[src/rtl/btn_event_scheduler.sv]
`default_nettype none
// =============================================================================
// Module   : btn_event_scheduler
// Brief    : Four-button debouncer feeding a round-robin event arbiter with a
//            valid/ready event port. A free-running prescaler produces the
//            sample strobe. Long-press events are compiled in when the macro
//            BTN_LONG_PRESS_EN is defined. Without it, evt_long is tied low.
// Revision : 1.0 - initial release
// =============================================================================
module btn_event_scheduler #(
    parameter int DIV_W      = 19,
    parameter int LONG_TICKS = 64
) (
    input  logic       clk,
    input  logic       clr,
    input  logic [3:0] btn_raw,
    input  logic       evt_ready,
    output logic       evt_valid,
    output logic [1:0] evt_id,
    output logic       evt_long,
    output logic [3:0] btn_level,
    output logic       tick
);

    typedef enum logic [0:0] {
        ST_IDLE  = 1'b0,
        ST_OFFER = 1'b1
    } state_t;

    // Prescaler and debounce state
    logic [DIV_W-1:0] r_presc;
    logic             w_tick;
    // Two stored samples per button; together with the bit captured on the
    // current tick they form the three-sample debounce window.
    logic [1:0]       r_samp [4];
    logic [3:0]       r_level;
    logic [3:0]       w_all1;
    logic [3:0]       w_all0;
    logic [3:0]       w_rise;

    // Pending events and arbiter
    logic [3:0]       r_pend;
    logic [3:0]       w_cand;
    logic [3:0]       w_srv;
    logic [3:0]       w_srv_short;
    logic             w_hs;
    logic [1:0]       w_win;
    state_t           r_state;
    logic             r_evt_valid;
    logic [1:0]       r_evt_id;
    logic [1:0]       r_last_grant;

`ifdef BTN_LONG_PRESS_EN
    localparam int c_HOLD_W = $clog2(LONG_TICKS + 1);

    logic [c_HOLD_W-1:0] r_hold [4];
    logic [3:0]          r_lpend;
    logic [3:0]          w_lset;
    logic [3:0]          w_srv_long;
    logic                r_evt_long;
    logic                w_win_long;
`else
    // Keeps LONG_TICKS referenced when the long-press logic is compiled out.
    logic                w_unused_long_ticks;
    assign w_unused_long_ticks = ^LONG_TICKS;
`endif

    // Free-running prescaler; wraps naturally from all-ones to zero.
    always_ff @(posedge clk) begin
        if (!clr) begin
            r_presc <= '0;
        end else begin
            r_presc <= r_presc + DIV_W'(1);
        end
    end

    assign w_tick = &r_presc;

    // Window decode on the value the sample register takes this tick.
    always_comb begin
        w_all1 = '0;
        w_all0 = '0;
        for (int i = 0; i < 4; i++) begin
            w_all1[i] = ({r_samp[i], btn_raw[i]} == 3'b111);
            w_all0[i] = ({r_samp[i], btn_raw[i]} == 3'b000);
        end
    end

    // Sample raw buttons on each tick and apply set/clear hysteresis.
    always_ff @(posedge clk) begin
        if (!clr) begin
            for (int i = 0; i < 4; i++) begin
                r_samp[i] <= '0;
            end
            r_level <= '0;
        end else if (w_tick) begin
            for (int i = 0; i < 4; i++) begin
                r_samp[i] <= {r_samp[i][0], btn_raw[i]};
            end
            r_level <= (r_level | w_all1) & ~w_all0;
        end
    end

    // A press is the tick on which a low level sees three high samples.
    assign w_rise = {4{w_tick}} & w_all1 & ~r_level;

    // Handshake decode: one-hot of the button whose event is being accepted.
    assign w_hs  = r_evt_valid & evt_ready;
    assign w_srv = w_hs ? (4'b0001 << r_evt_id) : 4'b0000;

`ifdef BTN_LONG_PRESS_EN
    assign w_srv_short = r_evt_long ? 4'b0000 : w_srv;
    assign w_srv_long  = r_evt_long ? w_srv : 4'b0000;
    assign w_cand      = r_pend | r_lpend;
`else
    assign w_srv_short = w_srv;
    assign w_cand      = r_pend;
`endif

    // Short-press pending bits; a new press in the serve cycle wins.
    always_ff @(posedge clk) begin
        if (!clr) begin
            r_pend <= '0;
        end else begin
            r_pend <= (r_pend & ~w_srv_short) | w_rise;
        end
    end

`ifdef BTN_LONG_PRESS_EN
    // The long event fires on the tick that takes the hold count to LONG_TICKS.
    always_comb begin
        w_lset = '0;
        for (int i = 0; i < 4; i++) begin
            w_lset[i] = w_tick && r_level[i] &&
                        (r_hold[i] == c_HOLD_W'(LONG_TICKS - 1));
        end
    end

    // Saturating hold counters and long-press pending bits.
    always_ff @(posedge clk) begin
        if (!clr) begin
            for (int i = 0; i < 4; i++) begin
                r_hold[i] <= '0;
            end
            r_lpend <= '0;
        end else begin
            for (int i = 0; i < 4; i++) begin
                if (!r_level[i]) begin
                    r_hold[i] <= '0;
                end else if (w_tick && (r_hold[i] != c_HOLD_W'(LONG_TICKS))) begin
                    r_hold[i] <= r_hold[i] + c_HOLD_W'(1);
                end
            end
            r_lpend <= (r_lpend & ~w_srv_long) | w_lset;
        end
    end
`endif

    // Round-robin pick: scanning downward lets the nearest index after
    // last_grant overwrite the farther ones; last_grant itself is last.
    always_comb begin
        w_win = r_last_grant;
        for (int k = 4; k >= 1; k--) begin
            if (w_cand[r_last_grant + 2'(k)]) begin
                w_win = r_last_grant + 2'(k);
            end
        end
    end

`ifdef BTN_LONG_PRESS_EN
    // Short events go first when both kinds are pending for the winner.
    assign w_win_long = ~r_pend[w_win];
`endif

    // Arbiter FSM with registered event outputs.
    always_ff @(posedge clk) begin
        if (!clr) begin
            r_state      <= ST_IDLE;
            r_evt_valid  <= 1'b0;
            r_evt_id     <= 2'd0;
            r_last_grant <= 2'd3;
`ifdef BTN_LONG_PRESS_EN
            r_evt_long   <= 1'b0;
`endif
        end else begin
            case (r_state)
                ST_IDLE: begin
                    if (|w_cand) begin
                        r_state     <= ST_OFFER;
                        r_evt_valid <= 1'b1;
                        r_evt_id    <= w_win;
`ifdef BTN_LONG_PRESS_EN
                        r_evt_long  <= w_win_long;
`endif
                    end
                end
                ST_OFFER: begin
                    if (evt_ready) begin
                        r_state      <= ST_IDLE;
                        r_evt_valid  <= 1'b0;
                        r_last_grant <= r_evt_id;
                    end
                end
                default: begin
                    r_state     <= ST_IDLE;
                    r_evt_valid <= 1'b0;
                end
            endcase
        end
    end

    assign evt_valid = r_evt_valid;
    assign evt_id    = r_evt_id;
`ifdef BTN_LONG_PRESS_EN
    assign evt_long  = r_evt_long;
`else
    assign evt_long  = 1'b0;
`endif
    assign btn_level = r_level;
    assign tick      = w_tick;

endmodule
`default_nettype wire
[config.mk]
export PLATFORM = asap7
export DESIGN_NAME = btn_event_scheduler
export DESIGN_NICKNAME = d
export VERILOG_FILES = /design/src/rtl/btn_event_scheduler.sv
export SDC_FILE = /design/constraint.sdc
export NUM_CORES = 1
export LEC_CHECK = 0
export BUFFER_PORTS_ARGS = -buffer_cell BUFx2_ASAP7_75t_R
export CORE_MARGIN = 1.5
export CORE_UTILIZATION = 45
export CORNER = TC
export CTS_BUF_LIST = BUFx8_ASAP7_75t_R BUFx16f_ASAP7_75t_R
export DETAILED_ROUTE_END_ITERATION = 7
export PLACE_DENSITY_LB_ADDON = 0.25
export SYNTH_ARGS = -nofsm -noshare
export SYNTH_HDL_FRONTEND = slang
export SYNTH_SLANG_ARGS = --single-unit
[constraint.sdc]
# times in ps, capacitances in fF
create_clock -name clk -period 390 [get_ports clk]
set_input_delay 78 -clock clk [delete_from_list [all_inputs] [get_ports clk]]
set_output_delay 78 -clock clk [all_outputs]
set_load 2 [all_outputs]
==> flow_metrics.py, run 1 <==
metrics = {
    "outcome": {
        "outcome": "finished clean",
    },
    "clock_tree": {
        "cts_root_buffer": "BUFx8",
        "cts.sinks": 41,
        "clk_path_buf_depth": 2,
        "htreeDepth": 2,
        "cts_tree": "done",
        "cts_hold_buffers": 0,
        "numCtsBuffers": 5,
        "path_clk_slew_ps": 15,
        "cts_setup_buffers": 0,
        "clk_latency_ps": 48,
        "post_cts_resized": 0,
    },
    "min_path": {
        "holdCritPathClass": "reg2reg",
    },
    "layout": {
        "nFillCells": 311,
        "antenna_cells": 0,
        "drive_gt1_frac": 0.272,
        "multi_input_area_um2": 13.0,
        "nets": 225,
        "area_growth_pct": 9.99,
        "stdcell_count": 273,
        "regArea_um2": 12.0,
    },
    "synthesis": {
        "ys_types": 26,
        "synthTopCellsByCount": "41 x DFFHQNx1, 27 x INVx1, 20 x OA211x2, 14 x NAND2x1",
        "synth_nets": 214,
        "synth_flop_cell": "DFFHQNx1",
        "ys_seq_area_frac": 0.438,
        "synthCells": 207,
        "synth_top_area_cell": "DFFHQNx1",
        "ys_top_cells_by_area": "DFFHQNx1 44%, OA211x2 8.5%, OAI21x1 5.1%, NAND2x1 4.5%, INVx1 4.3%",
        "synth_top_cell_area_share": 0.438,
        "syn_area_per_cell_um2": 0.132,
        "yosysWarningCount": 1,
        "synth_area_um2": 27.3,
        "synth-seq-cells": 41,
        "synth_most_common_cell": "DFFHQNx1",
        "synthArstFlopShare": 0,
    },
    "worst_setup_path": {
        "critPathLaunchType": "register",
        "crit_slowest_cell": "OR4x1",
        "critPathRequiredTime_ps": 312,
        "end_kind": "output pin",
        "cp.arrival_ps": 276,
        "path_max_fanout": 10,
        "startpoint": "r_presc[0]",
        "rr_startpoint": "r_presc[0]",
        "critPathCapture": "tick",
        "r2r.worst_path.cells": 5,
        "critPathKind": "reg2out",
        "r2r_slack_ps": 71,
        "path_cells": "OR4x1 -> OR3x2 -> NOR2x1 -> BUFx2",
        "cpPeakStageDelay_ps": 70,
        "r2r_end": "r_samp[0][1]",
    },
    "grt": {
        "gr-usage-all-layers": 0.0479,
        "grt_max_degree": 46,
        "grt_use_m4": 0.0131,
        "busiest_layer": "M2",
        "grtUsagem2": 0.109,
        "grt.m3_usage": 0.0878,
        "grt_pass1_vias": 1672,
        "grt_pass1_wl_um": 712,
        "overflow": 0,
    },
    "floorplan": {
        "rows": 28,
        "coreArea_um2": 58.4,
        "fp.dieH_um": 10.8,
        "dieArea_um2": 116,
        "fp.dieW_um": 10.8,
        "initial_core_util": 0.468,
        "boundaryPins": 16,
    },
    "detailed_routing": {
        "dr.pass1.iters": 4,
        "drcViolationCount": 0,
        "totalWireLength_um": 442,
        "vias": 1838,
        "viasPerCell": 6.73,
        "m3_wirelength_um": 200,
        "ant_nets": 0,
        "wl_m4_um": 23,
        "drt_iter0_markers": 49,
        "wire_per_inst_um": 1.62,
        "wl_m2_um": 198,
    },
    "sta": {
        "max_freq_ghz": 2.82,
        "min_period_over_period": 0.908,
        "hold_violations": 0,
        "period_needed_ps": 354,
        "worst_pin_slew_ps": 140,
        "setup_viol_count_final": 0,
        "skew_ps": 2.24,
        "setup_tns_ps": 0,
        "max_slew_margin": 0.561,
        "finalMaxSlewViolations": 0,
        "rsz0062_at_grt": "no",
    },
    "power_and_ir_drop": {
        "leakage_nw": 27.3,
        "p_per_area_nw_per_um2": 7220,
        "ir_drop_mv": 1.55,
    },
    "place": {
        "numPlacedInstances": 267,
        "hpwl_um": 293,
        "numPortBuffers": 14,
        "gp_congestion": 0.519,
    },
    "run": {
        "cap_violations": 0,
    },
}
[worst max-delay path: cells and delay by family, from the launching register on]
| family | cells | cell delay [ps] |
|---|---|---|
| flops | 1 | 67 |
| buf+inv | 1 | 25 |
| simple gates | 3 | 135 |
[per-layer routing]
metal  share of wire  up-vias
M1                 -      766
M2              0.45      979
M3              0.45       74
M4             0.052       19
M5             0.045        0
M6                 0        0
M7                 0        -
[placed cells by master (no fill, tap or decap), drive strengths merged]
cell / Yosys / layout
OR2: 6 / 6
AO32: 5 / 5
AND3: 13 / 13
AND5: 4 / 4
TIELO: 1 / 1
OAI22: 1 / 1
AO21: 4 / 4
OA211: 20 / 20
AOI22: 1 / 1
BUF: 13 / 22
DFFHQN: 41 / 41
AND4: 2 / 2
NAND2: 14 / 14
OR5: 10 / 10
INV: 27 / 28
AND2: 5 / 5
OAI21: 12 / 12
AO221: 1 / 1
NOR2: 1 / 1
OR3: 14 / 14
OR4: 8 / 8
XOR2: 3 / 3
OA21: 1 / 1
[how the worst min path moves through the flow]
stage / start / end / slack (ps) / depth (start not counted)
global placement: r_state / r_state / 66 / 2
CTS: r_presc[3] / r_presc[3] / 66 / 2
floorplan: r_presc[3] / r_presc[3] / 63 / 2
detailed placement: r_presc[3] / r_presc[3] / 66 / 2
global route: r_presc[3] / r_presc[3] / 68 / 2
finish: r_presc[3] / r_presc[3] / 66 / 2
[state kept, by name, summed over array words and instances (netlist names)]
signal,count
r_presc,19
r_samp,8
btn_level,4
r_pend,4
evt_id,2
r_last_grant,2
evt_valid,1
r_state,1
[layout make-up]
cell class / instances / share of cell area
Inverter: 27 / 0.0393
Clock inverter: 1 / 0.00194
Timing Repair Buffer: 17 / 0.0427
Sequential cell: 41 / 0.398
Tie cell: 1 / 0.00146
Multi-Input combinational cell: 125 / 0.433
Clock buffer: 5 / 0.0291
Tap cell: 56 / 0.0544
[where the power goes]
group          switching, mW  total, mW  internal, mW
combinational        0.00356    0.00588       0.00231
sequential          0.000979      0.127         0.126
clock                 0.0397     0.0841        0.0444
total                 0.0442      0.217         0.173
[cells by family after synthesis]
group	Yosys count	synth area share
flip-flops	41	0.438
AND/OR/NAND/NOR	77	0.268
other	1	0.00160
AO/OA/AOI/OAI	45	0.191
buffers and inverters	40	0.0844
XOR/XNOR	3	0.0176
[metrics by stage]
stage	power, mW	instance area, um^2	hold slack, ps	util	setup WS [ps]
final	0.217	30.0	65.7	0.514	35.9
after global placement	0.137	29.1	65.7	0.498	76.8
after detailed placement	0.137	29.1	66.1	0.498	74.4
after floorplan	0.135	27.3	63.5	-	96.2
after CTS	0.218	30.0	66.4	0.514	34.8
after global routing	0.222	30.0	67.9	0.514	24.9
No activity file was read; power rests on OpenSTA's default activity.
==> inputs of run 2 (changes only) <==
--- a/config.mk
+++ b/config.mk
@@ -10,6 +10,7 @@
 export CORE_UTILIZATION = 45
 export CORNER = TC
 export CTS_BUF_LIST = BUFx8_ASAP7_75t_R BUFx16f_ASAP7_75t_R
+export CTS_CLUSTER_DIAMETER = 8
 export DETAILED_ROUTE_END_ITERATION = 7
 export PLACE_DENSITY_LB_ADDON = 0.25
 export SYNTH_ARGS = -nofsm -noshare
==> constraint.sdc (replaced) <==
# times in ps, capacitances in fF
create_clock -name clk -period 395 [get_ports clk]
set_input_delay 79 -clock clk [delete_from_list [all_inputs] [get_ports clk]]
set_output_delay 79 -clock clk [all_outputs]
set_load 2 [all_outputs]
==> run 2 against run 1 <==
  * Global-route usage about the same
  * Via count up 3.1%
  * Non-clock buffer count unchanged
  * Power grew 7.2%
  * Count of clock-buffer cells in the layout is 2 higher
  * Clock skew shrank 0.12 ps
  * Hold slack got worse by 0.24 ps
  * Flip-flop and latch count stayed put
  * Critical path depth is the same
==> flow_metrics.py, run 2 (synthesis results as in run 1) <==
metrics = {
    "place": {
        "numPlacedInstances": 267,
        "numPortBuffers": 14,
        "place_ws_ps": 79.1,
        "placed_cell_area_um2": 29.1,
        "gp_congestion": 0.526,
        "hpwl_um": 293,
    },
    "sta": {
        "max_freq_ghz": 2.82,
        "skew_ps": 2.12,
        "hold_violations": 0,
        "setup_viol_count_final": 0,
        "worst_pin_slew_ps": 148,
        "finalWorstSetupSlack_ps": 40.2,
        "period_needed_ps": 355,
        "setup_tns_ps": 0,
        "finalMaxSlewViolations": 0,
        "rsz0062_at_grt": "no",
        "fin_hold_ws_ps": 65.5,
        "min_period_over_period": 0.898,
        "max_slew_margin": 0.536,
    },
    "outcome": {
        "outcome": "finished clean",
    },
    "detailed_routing": {
        "ant_nets": 0,
        "m3_wirelength_um": 204,
        "wl_m2_um": 192,
        "drcViolationCount": 0,
        "wl_m4_um": 27,
        "routed.top_layer": "M5",
        "dr.pass1.iters": 2,
        "totalWireLength_um": 441,
        "vias": 1895,
        "drt_iter0_markers": 39,
        "wire_per_inst_um": 1.60,
        "viasPerCell": 6.89,
    },
    "floorplan": {
        "dieArea_um2": 116,
        "fp.dieH_um": 10.8,
        "fp.dieW_um": 10.8,
        "rows": 28,
        "boundaryPins": 16,
        "initial_core_util": 0.468,
        "coreArea_um2": 58.4,
    },
    "grt": {
        "grt_pass1_vias": 1679,
        "grt_pass1_wl_um": 717,
        "gr-usage-all-layers": 0.0483,
        "grt_max_degree": 46,
        "overflow": 0,
    },
    "worst_setup_path": {
        "critPathLaunchType": "register",
        "critPathRequiredTime_ps": 316,
        "path_max_fanout": 10,
        "critPathKind": "reg2out",
        "r2r_slack_ps": 77,
        "end_kind": "output pin",
        "cp.arrival_ps": 276,
    },
    "clock_tree": {
        "cts_tree": "done",
        "clk_path_buf_depth": 2,
        "numCtsBuffers": 5,
        "post_cts_resized": 0,
        "cts.sinks": 41,
        "cts_hold_buffers": 0,
        "path_clk_slew_ps": 15,
        "cts_setup_buffers": 0,
        "cts_root_buffer": "BUFx8",
        "htreeDepth": 2,
        "clk_latency_ps": 48,
    },
    "layout": {
        "regMostFlops": "r_presc",
        "largest_reg_flops": 19,
        "nets": 225,
        "largest_registers": "r_presc: 19 flops, r_samp: 8 flops",
        "final_area_um2": 30.4,
        "final_cell_mix": "41 x DFFHQNx1, 27 x INVx1, 20 x OA211x2, 14 x NAND2x1, 14 x BUFx2",
        "antenna_cells": 0,
        "drive_gt1_frac": 0.279,
        "area_growth_pct": 11.3,
        "stdcell_count": 275,
        "layout_commonest_cell": "DFFHQNx1",
        "final_util": 0.520,
        "nFillCells": 337,
    },
    "run": {
        "cap_violations": 0,
    },
    "power_and_ir_drop": {
        "leakage_nw": 27.8,
        "ir_drop_mv": 1.88,
        "finalPower_mw": 0.232,
        "p_per_area_nw_per_um2": 7650,
    },
    "min_path": {
        "holdCritPathClass": "reg2reg",
    },
}
[run 2: cell types whose count changed in the layout (fill, tap and decap cells not counted), sizes merged]
cell,change
BUF,+2
[run 2: where the power goes]
group	switching [mW]	internal, mW	total [mW]
logic	0.00351	0.00228	0.00581
registers	0.000965	0.124	0.125
clock network	0.0409	0.0606	0.102
[run 2: area by class of cell]
type | count | area (um^2) | area share
tie cells | 1 | 0.0437 | 0.00144
multi-input cells | 125 | 13.0 | 0.428
inverters | 27 | 1.18 | 0.0389
clock buffers | 7 | 1.22 | 0.0403
well taps | 56 | 1.63 | 0.0538
repair buffers | 17 | 1.28 | 0.0422
flip-flops and latches | 41 | 12.0 | 0.394
clock inverters | 1 | 0.0583 | 0.00192
[run 2: path summary, 6_finish.rpt]
check | startpoint | endpoint | depth (start not counted)
setup / recovery | r_presc[0] | tick | 4
setup reg to reg | r_presc[0] | r_samp[3][0] | 5
hold / removal | r_presc[3] | r_presc[3] | 2
hold reg to reg | r_presc[3] | r_presc[3] | 2
[run 2: worst max-delay path: stages (launching register included)]
cell and delay [ps]:
DFFHQNx1 67, OR4x1 69, OR3x2 49, NOR2x1 17, BUFx2 25
[run 2: per-layer routing]
| metal | GRT usage | vias up |
|---|---|---|
| M4 | 0.0156 | 17 |
| M5 | 0.0224 | 0 |
| M7 | 0 | - |
| M3 | 0.0892 | 82 |
| M2 | 0.110 | 1028 |
| M6 | 0 | 0 |
| M1 | - | 768 |
==> inputs of run 3 (changes only) <==
--- a/config.mk
+++ b/config.mk
@@ -6,6 +6,7 @@
 export NUM_CORES = 1
 export LEC_CHECK = 0
 export BUFFER_PORTS_ARGS = -buffer_cell BUFx2_ASAP7_75t_R
+export CORE_ASPECT_RATIO = 1.25
 export CORE_MARGIN = 1.5
 export CORE_UTILIZATION = 45
 export CORNER = TC
==> run 3 against run 2 <==
  * Non-clock buffer count is the same
  * Combinational power about the same
  * Register-to-register slack better by 2 ps
  * Sequential power about the same
  * Critical path type unchanged
  * Die area grew 0.25%
  * Critical endpoint unchanged
==> flow_metrics.py, run 3 (synthesis results as in run 1) <==
metrics = {
    "outcome": {
        "outcome": "finished clean",
    },
    "detailed_routing": {
        "dr.pass1.iters": 2,
        "totalWireLength_um": 447,
        "wire_per_inst_um": 1.59,
        "drt_iter0_markers": 42,
        "viasPerCell": 6.61,
        "routed.top_layer": "M5",
        "vias": 1857,
        "wl_m2_um": 182,
        "drcViolationCount": 0,
        "m3_wirelength_um": 221,
        "ant_nets": 0,
        "wl_m4_um": 29,
    },
    "floorplan": {
        "initial_core_util": 0.472,
        "rows": 31,
        "dieArea_um2": 117,
        "fp.dieH_um": 11.7,
        "coreArea_um2": 57.9,
        "fp.dieW_um": 9.97,
        "boundaryPins": 16,
    },
    "clock_tree": {
        "htreeDepth": 2,
        "path_clk_slew_ps": 16,
        "cts_tree": "done",
        "cts_hold_buffers": 0,
        "post_cts_resized": 0,
        "cts.sinks": 41,
        "cts_root_buffer": "BUFx8",
        "clk_path_buf_depth": 2,
        "clk_latency_ps": 48,
        "numCtsBuffers": 5,
        "cts_setup_buffers": 0,
    },
    "power_and_ir_drop": {
        "p_per_area_nw_per_um2": 7720,
        "finalPower_mw": 0.236,
        "leakage_nw": 27.9,
        "ir_drop_mv": 2.27,
    },
    "place": {
        "place_ws_ps": 78.1,
        "numPortBuffers": 14,
        "gp_congestion": 0.525,
        "hpwl_um": 308,
    },
    "grt": {
        "gr-usage-all-layers": 0.0498,
        "overflow": 0,
        "grt_pass1_wl_um": 773,
        "grt_max_degree": 46,
        "grt_pass1_vias": 1788,
    },
    "run": {
        "cap_violations": 0,
    },
    "worst_setup_path": {
        "r2r.worst_path.cells": 5,
        "critPathLaunchType": "register",
        "path_max_fanout": 10,
        "critical_path.top_delay_family": "simple AND/OR/NAND/NOR gates",
        "r2r_slack_ps": 78,
        "r2r_end": "r_samp[3][0]",
        "rr_startpoint": "r_presc[0]",
        "crit_buf_inv": 1,
        "end_kind": "output pin",
        "cpPeakStageDelay_ps": 70,
        "critPathKind": "reg2out",
        "cp.arrival_ps": 277,
        "critPathRequiredTime_ps": 316,
        "crit_slowest_cell": "OR4x1",
        "path_cells": "OR4x1 -> OR3x2 -> NOR2x1 -> BUFx2",
        "startpoint": "r_presc[0]",
    },
    "layout": {
        "final_cell_mix": "41 x DFFHQNx1, 27 x INVx1, 20 x OA211x2, 14 x NAND2x1, 14 x BUFx2",
        "area_growth_pct": 12.0,
        "nets": 225,
        "layout_commonest_cell": "DFFHQNx1",
        "regMostFlops": "r_presc",
        "drive_gt1_frac": 0.279,
        "nFillCells": 338,
        "largest_registers": "r_presc: 19 flops, r_samp: 8 flops",
        "antenna_cells": 0,
        "largest_reg_flops": 19,
    },
    "min_path": {
        "hp-start": "r_presc[3]",
        "holdPathEnd": "r_presc[3]",
        "whs_path_depth": 2,
        "holdCritPathClass": "reg2reg",
    },
    "sta": {
        "setup_tns_ps": 0,
        "rsz0062_at_grt": "no",
        "max_slew_margin": 0.562,
        "finalWorstSetupSlack_ps": 38.6,
        "period_needed_ps": 356,
        "min_period_over_period": 0.902,
        "max_freq_ghz": 2.81,
        "worst_pin_slew_ps": 140,
        "skew_ps": 2.44,
        "hold_violations": 0,
        "setup_viol_count_final": 0,
        "finalMaxSlewViolations": 0,
    },
}
==> run 3: worst register-to-register path, delay by kind of cell, from the launching register on <==
family	cells	stage delay, ps
and+or+nand+nor	3	163
DFF	1	67
buffers and inverters	1	47
AOI/OAI and AO/OA	1	35
==> run 3: worst max path at each step <==
stage / end / slack [ps] / cells past startpoint
after detailed placement: r_presc[12] / 78 / 5
final: tick / 39 / 4
after global routing: tick / 30 / 4
after CTS: tick / 38 / 4
after floorplan: tick / 100 / 5
after global placement: r_presc[12] / 81 / 5
==> run 3: metal layers <==
layer  global-route usage  up-vias
M7                      0        -
M6                      0        0
M5                 0.0146        0
M4                 0.0219       12
M3                  0.103       59
M2                  0.102     1018
M1                      -      768
==> run 3: report_power, final <==
part           switching (mW)  leakage [nW]  internal (mW)  total [mW]
clock                  0.0436          1.81         0.0616       0.105
sequential           0.000956          8.97          0.124       0.125
combinational         0.00350          17.1        0.00228     0.00579
==> run 3: cell type report <==
type                            count  area (um^2)  area share
Tap cell                           62         1.81      0.0591
Multi-Input combinational cell    125         13.0       0.425
Tie cell                            1       0.0437     0.00143
Clock inverter                      2        0.117     0.00381
Clock buffer                        6         1.20      0.0391
Sequential cell                    41         12.0       0.391
Timing Repair Buffer               17         1.28      0.0420
Inverter                           27         1.18      0.0386
==> run 3: through the flow <==
stage	cell area (um^2)	std cells	util	hold slack [ps]
finish	30.6	281	0.528	65.2
global route	30.6	281	0.528	68.9
CTS	30.6	281	0.528	65.8
detailed placement	29.3	273	0.506	65.5
global placement	29.3	273	0.506	65.6
floorplan	27.3	207	-	63.5
